**src/rtl/seg7_scan_driver.sv**
```systemverilog
// Time-multiplexed 4-digit common-anode seven-segment driver.
// Scans one digit per prescaler period with a single dead cycle between digits.
module seg7_scan_driver #(
    parameter int SCAN_BITS  = 17,
    parameter int BLINK_BITS = 25
) (
    input  logic        clk,
    input  logic        RST,
    input  logic [15:0] HEXS,
    input  logic [3:0]  points,
    input  logic [3:0]  LES,
    input  logic [3:0]  BLINK,
    output logic [7:0]  SEG,
    output logic [3:0]  AN
);

    logic [SCAN_BITS-1:0]  r_presc;
    logic [BLINK_BITS-1:0] r_blink_cnt;
    logic [1:0]            r_sel;

    logic       w_tick;
    logic       w_bph;
    logic       w_blanked;
    logic [3:0] w_digit;
    logic [6:0] w_dec;
    logic [7:0] w_seg_nxt;
    logic [3:0] w_an_nxt;

    assign w_tick    = &r_presc;
    assign w_bph     = r_blink_cnt[BLINK_BITS-1];
    assign w_digit   = HEXS[4*r_sel +: 4];
    assign w_blanked = LES[r_sel] | (BLINK[r_sel] & w_bph);

    // Active-low {g,f,e,d,c,b,a} glyphs for hex digits.
    always_comb begin
        w_dec = 7'h7F;
        case (w_digit)
            4'h0: w_dec = 7'h40;
            4'h1: w_dec = 7'h79;
            4'h2: w_dec = 7'h24;
            4'h3: w_dec = 7'h30;
            4'h4: w_dec = 7'h19;
            4'h5: w_dec = 7'h12;
            4'h6: w_dec = 7'h02;
            4'h7: w_dec = 7'h78;
            4'h8: w_dec = 7'h00;
            4'h9: w_dec = 7'h10;
            4'hA: w_dec = 7'h08;
            4'hB: w_dec = 7'h03;
            4'hC: w_dec = 7'h46;
            4'hD: w_dec = 7'h21;
            4'hE: w_dec = 7'h06;
            4'hF: w_dec = 7'h0E;
            default: w_dec = 7'h7F;
        endcase
    end

    // The dead cycle on tick keeps the old segment pattern from ghosting onto the next anode.
    always_comb begin
        w_seg_nxt = 8'hFF;
        w_an_nxt  = 4'hF;
        if (!w_tick && !w_blanked) begin
            w_seg_nxt = {~points[r_sel], w_dec};
            w_an_nxt  = ~(4'b0001 << r_sel);
        end
    end

    always_ff @(posedge clk or posedge RST) begin
        if (RST) begin
            r_presc     <= '0;
            r_blink_cnt <= '0;
            r_sel       <= 2'd0;
            SEG         <= 8'hFF;
            AN          <= 4'hF;
        end else begin
            r_presc     <= r_presc + 1'b1;
            r_blink_cnt <= r_blink_cnt + 1'b1;
            if (w_tick) begin
                r_sel <= r_sel + 2'd1;
            end
            SEG <= w_seg_nxt;
            AN  <= w_an_nxt;
        end
    end

endmodule

```
**config.mk**
```make
export PLATFORM = ihp-sg13g2
export DESIGN_NAME = seg7_scan_driver
export DESIGN_NICKNAME = d
export VERILOG_FILES = /design/src/rtl/seg7_scan_driver.sv
export SDC_FILE = /design/constraint.sdc
export NUM_CORES = 1
export LEC_CHECK = 0
export BUFFER_PORTS_ARGS = -buffer_cell sg13g2_buf_2
export CORE_ASPECT_RATIO = 0.7
export CORE_UTILIZATION = 34
export CTS_CLUSTER_SIZE = 8
export DETAILED_ROUTE_END_ITERATION = 8
export PLACE_DENSITY = 0.66
export SYNTH_ARGS = -nofsm -noshare
export SYNTH_HDL_FRONTEND = slang
export SYNTH_SLANG_ARGS = --single-unit
export TNS_END_PERCENT = 10
```
**constraint.sdc**
```tcl
create_clock -name clk -period 1.3 [get_ports clk]
set_input_delay 0 -clock clk [delete_from_list [all_inputs] [get_ports clk]]
set_output_delay 0 -clock clk [all_outputs]
set_load 0.02 [all_outputs]
```
==> summary.md, run 1 <==
| Metric | Value |
|---|---|
| Rel. slew slack | 0.913 |
| Layout Skew | roughly 0.0025 ns |
| RSZ-0062 raised after global routing | false |
| Net Count, Synth | 258 |
| Tot GR Track Use | 0.0417 |
| CTS Buf Count | 9 |
| Seq/Total Area, Yosys | 0.585 |
| Metal2 wire length | around 3700 um |
| Slew @ Worst Pin | between 0.2 and 0.25 ns |
| XOR/XNOR Fraction of Synth Area | 0.133 |
| Core area | 13,200 sq um |
| Crit-path cells | mux4_1 > and2_1 > and2_1 > nor4_1 |
| Final design utilization | 0.413 |
| Synthesized instance count | about 230 |
| Final instance area | around 5500 sq um |
| Min-Delay Path Class | primary input to register |
| Status | completed |
| Die Span Y | around 130 um |
| Clk sinks | 56 |
| DR pass1 iterations | 4 |
| Die Wd | ~180 um |
| Routed WL per cell | 22.7 um |
| CTS tree | built |
| HPWL Detailed | roughly 5400 um |
| Setup TNS | 0 ns |
| Synth Cell Area | between 4000 and 5000 sq um |
| CP required | 1.31 ns |
| DIE AREA | roughly 23,000 sq um |
| Hold Slack | roughly 0.17 ns |
| 1st-iter DRT viols | 74 |
| Cell row count | 25 |
| Post-synthesis mux area share | 0.0639 |
| Post-CTS sizing | 0 |
| CP bufs+invs | 0 |
| Final setup fails | 0 |
| Final wirelength | just under 7000 um |
| Crit path launch type | register |
| Initial Util | 0.355 |
| Global route overflow | 0 |
| First-pass GRT wire length | roughly 11,000 um |
| Largest net degree at the start of global routing | 9 |
| Vias in the first global route | roughly 1,900 |
| YS warnings | 1 |
| Crit-path max cell delay | about 0.38 ns |
| Reg clk slew, reported paths | 0.03 ns |
| Area added between synthesis and finish | 16.3% |
| Crit share post-route | 0.940 |
| CP dominant cell by count | and2_1 |
| Critical Path End Type | register |
| F_max | 818 MHz |
| Largest family of logic cells by synthesized area | simple AND/OR/NAND/NOR gates |
| Post-route ant nets | 0 |
| Num tapcells | 0 |
| Final Slew Violations | 0 |
| Minimum clock period | roughly 1.2 ns |
| Simple-Gate Fraction of Synth Area | 0.156 |
| Initial antenna violation count | 0 |
| Final hold vios | 0 |
| Final GP Congestion | around 0.44 |
| Number of synthesized register bits | 56 |
| Yosys cell types | 26 |
| Pins over their fanout limit | 0 |
| Metal4 WL | 38 um |
| Total Nets Final | 330 |
| Slowest cell on crit path | mux4_1 |
| CP arrival | 1.23 ns |
| Ant diodes | 0 |
| Max cap viols | 0 |
| Post-CTS Setup Inserts | 0 |
| Port Buffers | 41 |
| Leakage Power | just over 500 nW |
| Vias/cell | between 5 and 6 |
| Root Driver | buf_8 |
| Cell Pwr Density | 615 nW/um^2 |
| H-Tree Depth | 3 |
| Largest vdd supply drop | just under 20 mV |
| Mean post-synth cell area | between 20 and 25 sq um |
| Cts hold-fix bufs | 0 |
| CP delay by family, top | simple AND/OR/NAND/NOR gates |
| Max clock buf depth | 2 |
| IO Count | between 40 and 50 |
| Routed wl Metal3 | 3010 um |
| Crit path kind | register to register |
| Number of remaining DRC errors | 0 |
| Compound-cell area share of the yosys netlist | 0.0232 |
| Later-pin clock latency in the skew report | around 0.17 ns |
| Layout cell share with drive strength beyond 1 | 0.205 |
| CP max FO | 7 |
| Post-DP Area | around 5200 sq um |
| Via count | ~1,700 |
synthesized netlist by cell type, drive strengths merged:
library cell | instances | area share
a21oi | 3 | 0.0058
a221oi | 5 | 0.015
and2 | 5 | 0.0097
and3 | 1 | 0.0027
and4 | 1 | 0.0031
buf | 6 | 0.010
dfrbpq | 56 | 0.59
inv | 25 | 0.029
mux2 | 6 | 0.023
mux4 | 5 | 0.041
nand2 | 14 | 0.022
nand2b | 2 | 0.0039
nand3 | 13 | 0.025
nand4 | 12 | 0.028
nor2 | 11 | 0.017
nor2b | 5 | 0.0097
nor3 | 8 | 0.019
nor4 | 4 | 0.012
o21ai | 1 | 0.0019
or2 | 1 | 0.0019
or3 | 1 | 0.0027
xnor2 | 33 | 0.10
xor2 | 10 | 0.031
cells in the final DEF (no fill, tap or decap), types with 3 or more instances in the layout:
cell,instances
a21oi_1,3
a221oi_1,5
and2_1,5
buf_1,20
buf_2,46
buf_8,10
dfrbpq_1,55
inv_1,25
mux2_1,6
mux4_1,5
nand2_1,14
nand3_1,13
nand4_1,12
nor2_1,11
nor2b_1,5
nor3_1,6
xnor2_1,33
xor2_1,10
per-stage QoR:
step / std cells / total power, mW / setup WS [ns]
6_report: 298 / 3.35 / 0.0780
5_1_grt: 298 / 3.44 / 0.00447
4_1_cts: 298 / 3.38 / 0.0492
3_5_place_dp: 289 / 2.49 / 0.0488
3_3_place_gp: 289 / 2.49 / 0.0811
2_1_floorplan: 228 / 2.43 / 0.0573
path summary, 6_finish.rpt:
path                             start         endpoint  slack [ns]  cells past startpoint
max                           r_sel[0]           SEG[0]        0.08                      4
min                          points[0]           SEG[7]        0.17                      3
max reg2reg                   r_sel[0]           SEG[0]        0.08                      4
min reg2reg                r_presc[16]      r_presc[16]        0.28                      1
max in group asynchronous          RST  r_blink_cnt[13]        0.73                      4
min in group asynchronous          RST   r_blink_cnt[8]        0.18                      2
sequential cells by signal, summed over array words and instances (netlist names):
name / flops
r_presc: 17
r_sel: 2
AN: 4
SEG: 8
r_blink_cnt: 25
where the power goes:
part	internal (mW)	switching (mW)	total, mW
registers	2.32	0.00252	2.33
clock network	0.509	0.374	0.884
logic	0.0670	0.0740	0.141
routing by layer:
layer | GRT usage | up-vias | share of wire
Metal1 | - | 956 | -
Metal3 | 0.0693 | 11 | 0.45
Metal4 | 0 | 0 | 0.0056
Metal2 | 0.101 | 778 | 0.55
Metal5 | 0 | - | 0
worst register-to-register path, delay by kind of cell, from the launching register on:
family           cells  stage delay, ns
and+or+nand+nor      3            0.40
muxes                1            0.38
DFF                  1            0.29
cell type report:
cell class / count / area [sq um]
Multi-Input combinational cell: 141 / 1770
Sequential cell: 56 / 2750
Inverter: 25 / 136
Clock buffer: 9 / 212
Fill cell: 816 / 7750
Timing Repair Buffer: 67 / 586
kinds of logic after synthesis:
logic type	after synthesis
simple gates	78
flops	56
xor+xnor	43
buf+inv	31
mux	11
compound gates	9
(Power assumes the default switching activity.)
==> run 2: changes to the inputs <==
--- a/config.mk
+++ b/config.mk
@@ -6,6 +6,7 @@
 export NUM_CORES = 1
 export LEC_CHECK = 0
 export BUFFER_PORTS_ARGS = -buffer_cell sg13g2_buf_2
+export CAP_MARGIN = 15
 export CORE_ASPECT_RATIO = 0.7
 export CORE_UTILIZATION = 34
 export CTS_CLUSTER_SIZE = 8
==> constraint.sdc (replaced) <==
create_clock -name clk -period 1.3 [get_ports clk]
set_input_delay 0.26 -clock clk [delete_from_list [all_inputs] [get_ports clk]]
set_output_delay 0.26 -clock clk [all_outputs]
set_load 0.02 [all_outputs]
==> summary.md, run 2 (synthesis gave the netlist of run 1 again) <==
| Metric | Value |
|---|---|
| Status | completed (unchanged) |
| Leading cell type in the layout, fill and taps excluded | dfrbpq_1 (unchanged) |
| Area of the multi-input gates | 1770 sq um (unchanged) |
| Initial antenna violation count | 0 (unchanged) |
| Slowest cell on crit path | mux4_1 (unchanged) |
| Metal2 wire length | 3910 um (was 3710 um) |
| Worst-case reg-to-reg path depth | 5 (was 4) |
| CTS Buf Count | 9 (unchanged) |
| Vias in the first global route | 1,932 (was 1,863) |
| Die Span Y | 133 um (unchanged) |
| Max clock buf depth | 2 (unchanged) |
| Biggest regs | r_blink_cnt: 25 flops, r_presc: 17 flops, SEG: 8 flops (unchanged) |
| Crit share post-route | 0.938 (was 0.940) |
| Hold_sp | r_blink_cnt[21] (was points[0]) |
| CP delay by family, top | multiplexers (was simple AND/OR/NAND/NOR gates) |
| Worst reg2reg endpoint | SEG[6] (was SEG[0]) |
| Area added between synthesis and finish | 17.6% (was 16.3%) |
| Worst setup margin | 0.0806 ns (was 0.0780 ns) |
| DR pass1 iterations | 4 (unchanged) |
| Largest vdd supply drop | 3.80 mV (was 19.7 mV) |
| RSZ-0062 raised after global routing | true (was false) |
| Beginning of the critical path | r_sel[0] (unchanged) |
| Vias/cell | 5.75 (was 5.86) |
| CP max FO | 6 (was 7) |
| First-pass GRT wire length | 11,700 um (was 11,200 um) |
| Post-route ant nets | 0 (unchanged) |
| CP arrival | 1.27 ns (was 1.23 ns) |
| Final setup fails | 0 (unchanged) |
| Cell row count | 25 (unchanged) |
| Number of remaining DRC errors | 0 (unchanged) |
| Pins over their fanout limit | 0 (unchanged) |
| Clk sinks | 56 (unchanged) |
| Via count | 1,754 (was 1,745) |
| Flop-to-flop setup slack | 0.08 ns (about the same) |
| Cell Pwr Density | 610 nW/um^2 (was 615 nW/um^2) |
| CP bufs+invs | 1 (was 0) |
| Commonest non-fill, non-tap cells in the layout | dfrbpq_1, buf_2, xnor2_1 (unchanged) |
| Crit-path cells | mux4_1 > buf_1 > mux2_1 > mux2_1 > nor2_1 (was mux4_1 > and2_1 > and2_1 > nor4_1) |
| Min-Delay Path Class | register to register (was primary input to register) |
| Critical Path End Type | register (unchanged) |
| Minimum clock period | 1.22 ns (about the same) |
| Final design utilization | 0.418 (was 0.413) |
| Crit path kind | register to register (unchanged) |
| DIE AREA | 23,400 sq um (unchanged) |
| Port Buffers | 41 (unchanged) |
| Worst hold path depth | 1 (was 3) |
| Ant diodes | 0 (unchanged) |
| Worst hold endpoint | r_blink_cnt[21] (was SEG[7]) |
| Core area | 13,200 sq um (unchanged) |
| Final GP Congestion | 0.453 (was 0.443) |
| Later-pin clock latency in the skew report | 0.17 ns (about the same) |
| Die Wd | 175 um (unchanged) |
| Final Slew Violations | 0 (unchanged) |
| CTS tree | built (unchanged) |
| Num tapcells | 0 (unchanged) |
| H-Tree Depth | 3 (unchanged) |
| Layout Skew | 0.00235 ns (was 0.00246 ns) |
| Final hold vios | 0 (unchanged) |
| Routed WL per cell | 23.1 um (was 22.7 um) |
| Total Nets Final | 337 (was 330) |
| Slew @ Worst Pin | 0.218 ns (was 0.219 ns) |
| Worst slack at placement | -0.0105 ns (was 0.0488 ns) |
| Metal4 WL | 84 um (was 38 um) |
| Number of flip-flops in the largest register | 25 (unchanged) |
| Initial Util | 0.355 (unchanged) |
| Reg2reg start | r_sel[0] (unchanged) |
| Largest net degree at the start of global routing | 9 (unchanged) |
| Most flops, register | r_blink_cnt (unchanged) |
| Max cap viols | 0 (unchanged) |
| Crit path launch type | register (unchanged) |
| IO Count | 42 (unchanged) |
| Layout cell share with drive strength beyond 1 | 0.203 (was 0.205) |
| F_max | 820 MHz (was 818 MHz) |
| Routed wl Metal3 | 3040 um (was 3010 um) |
| Final wirelength | 7030 um (was 6750 um) |
| Root Driver | buf_8 (unchanged) |
| # fillers | 790 (was 816) |
| CP dominant cell by count | mux2_1 (was and2_1) |
| Reg clk slew, reported paths | 0.03 ns (about the same) |
| 1st-iter DRT viols | 110 (was 74) |
| Leakage Power | 509 nW (was 508 nW) |
| Tot GR Track Use | 0.0446 (was 0.0417) |
| Rel. slew slack | 0.913 (about the same) |
| CP required | 1.35 ns (was 1.31 ns) |
| Global route overflow | 0 (unchanged) |
| Reg area | 2750 sq um (unchanged) |
| HPWL Detailed | 5680 um (was 5440 um) |
| Crit-path max cell delay | 0.33 ns (was 0.38 ns) |
==> run 2: changes by cell type in the layout (fill, tap and decap cells not counted) <==
cell   change
buf_1      +7
buf_2      -2
buf_4      +2
inv_1      -1
inv_2      +1
==> run 2: how the worst max path moves through the flow <==
stage / cells past startpoint / slack, ns / endpoint
2_1_floorplan: 5 / 0.06 / r_blink_cnt[21]
3_3_place_gp: 5 / 0.09 / SEG[6]
3_5_place_dp: 6 / -0.01 / SEG[2]
4_1_cts: 6 / 0.05 / SEG[2]
5_1_grt: 6 / -0.008 / r_blink_cnt[22]
6_report: 5 / 0.08 / SEG[6]
==> run 2: final cells by class <==
cell class,count,area share
clock buffers,9,0.0385
inverters,25,0.0250
repair buffers,74,0.117
flip-flops and latches,56,0.498
multi-input cells,141,0.321
==> run 2: worst register-to-register path, stage by stage, from the launching register on <==
cell and delay [ns]:
dfrbpq_1 0.29, mux4_1 0.33, buf_1 0.15, mux2_1 0.16, mux2_1 0.12, nor2_1 0.05
==> run 2: per-stage QoR <==
stage / hold slack [ns] / setup TNS [ns] / std cells / total power [mW] / instance area [sq um]
floorplan: 0.256 / 0 / 228 / 2.42 / 4690
global placement: 0.269 / 0 / 294 / 2.49 / 5270
detailed placement: 0.270 / -0.0234 / 294 / 2.49 / 5270
CTS: 0.278 / 0 / 303 / 3.39 / 5500
global route: 0.296 / -0.00832 / 305 / 3.46 / 5520
finish: 0.273 / 0 / 305 / 3.36 / 5520
==> run 2: layer usage <==
layer | global-route usage | part of all wire | up-vias
Metal5 | 0 | 0 | -
Metal1 | - | - | 974
Metal3 | 0.0686 | 0.43 | 8
Metal2 | 0.116 | 0.56 | 772
Metal4 | 0 | 0.012 | 0
==> run 2: power breakdown <==
part,switching [mW],internal (mW)
combinational,0.0747,0.0700
sequential,0.00298,2.32
clock,0.380,0.509
total,0.458,2.90
==> run 2: timing repair <==
item | 4_1_cts | 5_1_grt
setup buffers | 0 | 2
pin swaps | 0 | 4
endpoints found under the setup margin | 3 | 16
hold endpoints to repair | 0 | 0
hold buffers | 0 | 0
resized for setup | 1 | 1
==> run 3: changes to the inputs <==
--- a/config.mk
+++ b/config.mk
@@ -8,10 +8,10 @@
 export BUFFER_PORTS_ARGS = -buffer_cell sg13g2_buf_2
 export CAP_MARGIN = 15
 export CORE_ASPECT_RATIO = 0.7
-export CORE_UTILIZATION = 34
+export CORE_UTILIZATION = 45
 export CTS_CLUSTER_SIZE = 8
 export DETAILED_ROUTE_END_ITERATION = 8
-export PLACE_DENSITY = 0.66
+export PLACE_DENSITY = 0.81
 export SYNTH_ARGS = -nofsm -noshare
 export SYNTH_HDL_FRONTEND = slang
 export SYNTH_SLANG_ARGS = --single-unit
==> summary.md, run 3 (synthesis gave the netlist of run 1 again) <==
| Metric | Value |
|---|---|
| CP delay by family, top | simple AND/OR/NAND/NOR gates (was multiplexers) |
| Number of remaining DRC errors | 0 (unchanged) |
| Crit-path max cell delay | 0.23 ns (was 0.33 ns) |
| Max cap viols | 0 (unchanged) |
| Root Driver | buf_4 (was buf_8) |
| Final wirelength | 6890 um (was 7030 um) |
| Cell row count | 22 (was 25) |
| CP max FO | 4 (was 6) |
| CP arrival | 1.35 ns (was 1.27 ns) |
| CP bufs+invs | 0 (was 1) |
| Top layer in use | Metal4 (unchanged) |
| Crit-path cells | nand4_1 > nor4_2 > nand3_1 > nor3_2 > xor2_1 (was mux4_1 > buf_1 > mux2_1 > mux2_1 > nor2_1) |
| Metal2 wire length | 3830 um (was 3910 um) |
| Final setup fails | 0 (unchanged) |
| CTS tree | built (unchanged) |
| Largest net degree at the start of global routing | 9 (unchanged) |
| Critical Path End Type | register (unchanged) |
| Biggest regs | r_blink_cnt: 25 flops, r_presc: 17 flops, SEG: 8 flops (unchanged) |
| Clk sinks | 56 (unchanged) |
| Worst slack at placement | 0.0217 ns (was -0.0105 ns) |
| Most flops, register | r_blink_cnt (unchanged) |
| Crit path launch type | register (unchanged) |
| Pins over their fanout limit | 0 (unchanged) |
| Initial antenna violation count | 0 (unchanged) |
| IO Count | 42 (unchanged) |
| Final design utilization | 0.533 (was 0.418) |
| Crit share post-route | 0.949 (was 0.938) |
| Via count | 1,753 (was 1,754) |
| DIE AREA | 18,900 sq um (was 23,400 sq um) |
| Tot GR Track Use | 0.0505 (was 0.0446) |
| Total power | 3.05 mW (was 3.36 mW) |
| RSZ-0062 raised after global routing | true (unchanged) |
| 1st-iter DRT viols | 76 (was 110) |
| Vias in the first global route | 1,796 (was 1,932) |
| Area added between synthesis and finish | 14.8% (was 17.6%) |
| Layout Skew | 0.00695 ns (was 0.00235 ns) |
| Routed wl Metal3 | 2970 um (was 3040 um) |
| Cts hold-fix bufs | 0 (unchanged) |
| Final hold vios | 0 (unchanged) |
| Rel. slew slack | 0.910 (was 0.913) |
| Reg clk slew, reported paths | 0.05 ns (was 0.03 ns) |
| Setup TNS | 0 ns (unchanged) |
| Port Buffers | 41 (unchanged) |
| Leading cell type in the layout, fill and taps excluded | dfrbpq_1 (unchanged) |
| Ant diodes | 0 (unchanged) |
| H-Tree Depth | 3 (unchanged) |
| First-pass GRT wire length | 10,700 um (was 11,700 um) |
| Max clock buf depth | 2 (unchanged) |
| Die Wd | 157 um (was 175 um) |
| Global route overflow | 0 (unchanged) |
| Metal4 WL | 98 um (was 84 um) |
| Hold Slack | 0.275 ns (was 0.273 ns) |
| HPWL Detailed | 5570 um (was 5680 um) |
| Commonest non-fill, non-tap cells in the layout | dfrbpq_1, buf_2, xnor2_1 (unchanged) |
| Slew @ Worst Pin | 0.226 ns (was 0.218 ns) |
| Crit path kind | register to register (unchanged) |
| CTS Buf Count | 9 (unchanged) |
| F_max | 811 MHz (was 820 MHz) |
| Post-route ant nets | 0 (unchanged) |
| CP required | 1.41 ns (was 1.35 ns) |
| Minimum clock period | 1.23 ns (was 1.22 ns) |
| Flop-to-flop setup slack | 0.07 ns (was 0.08 ns) |
| Num tapcells | 0 (unchanged) |
| Status | completed (unchanged) |
| Cell Pwr Density | 568 nW/um^2 (was 610 nW/um^2) |
| Largest vdd supply drop | 11.1 mV (was 3.80 mV) |
| Die Span Y | 120 um (was 133 um) |
| Core area | 10,100 sq um (was 13,200 sq um) |
| Total Nets Final | 333 (was 337) |
| Initial Util | 0.464 (was 0.355) |
| Leakage Power | 322 nW (was 509 nW) |
| Worst setup margin | 0.0668 ns (was 0.0806 ns) |
| DR pass1 iterations | 4 (unchanged) |
| Min-Delay Path Class | primary input to asynchronous set/reset pin (was register to register) |
| Slowest cell on crit path | nand3_1 (was mux4_1) |
| Later-pin clock latency in the skew report | 0.23 ns (was 0.17 ns) |
| Vias/cell | 5.82 (was 5.75) |
| Routed WL per cell | 22.9 um (was 23.1 um) |
| Layout cell share with drive strength beyond 1 | 0.209 (was 0.203) |
| Final Slew Violations | 0 (unchanged) |
| Final GP Congestion | 0.436 (was 0.453) |
| Number of flip-flops in the largest register | 25 (unchanged) |
==> run 3: per-layer routing <==
metal	up-vias	global-route usage
Metal5	-	0
Metal4	0	0
Metal3	22	0.0821
Metal2	765	0.125
Metal1	966	-
==> run 3: where the power goes <==
group	switching, mW	internal, mW
registers	0.00238	2.32
clock network	0.337	0.255
logic	0.0770	0.0674
==> run 3: metrics by stage <==
step | instance area (sq um) | cells
final | 5380 | 301
after global routing | 5380 | 301
after CTS | 5350 | 299
after detailed placement | 5220 | 290
after global placement | 5220 | 290
after floorplan | 4690 | 228
==> run 3: area by class of cell <==
type                    instances  area, sq um
clock buffers                   9          131
inverters                      25          138
multi-input cells             141         1770
flip-flops and latches         56         2750
fillers                       556         4720
repair buffers                 70          591
==> run 3: timing repair <==
item / in CTS / in global routing
resized for setup: 0 / 5
setup endpoints to repair: 0 / 18
setup buffers: 0 / 2
==> run 3: worst paths after layout <==
| path | startpoint | end | cells past startpoint |
|---|---|---|---|
| max in group asynchronous | RST | r_blink_cnt[17] | 4 |
| setup reg to reg | r_blink_cnt[6] | r_blink_cnt[21] | 5 |
| hold reg to reg | r_presc[0] | r_presc[0] | 1 |
| hold / removal | RST | r_presc[0] | 2 |
| min in group clk | r_presc[0] | r_presc[0] | 1 |
| setup / recovery | r_blink_cnt[6] | r_blink_cnt[21] | 5 |
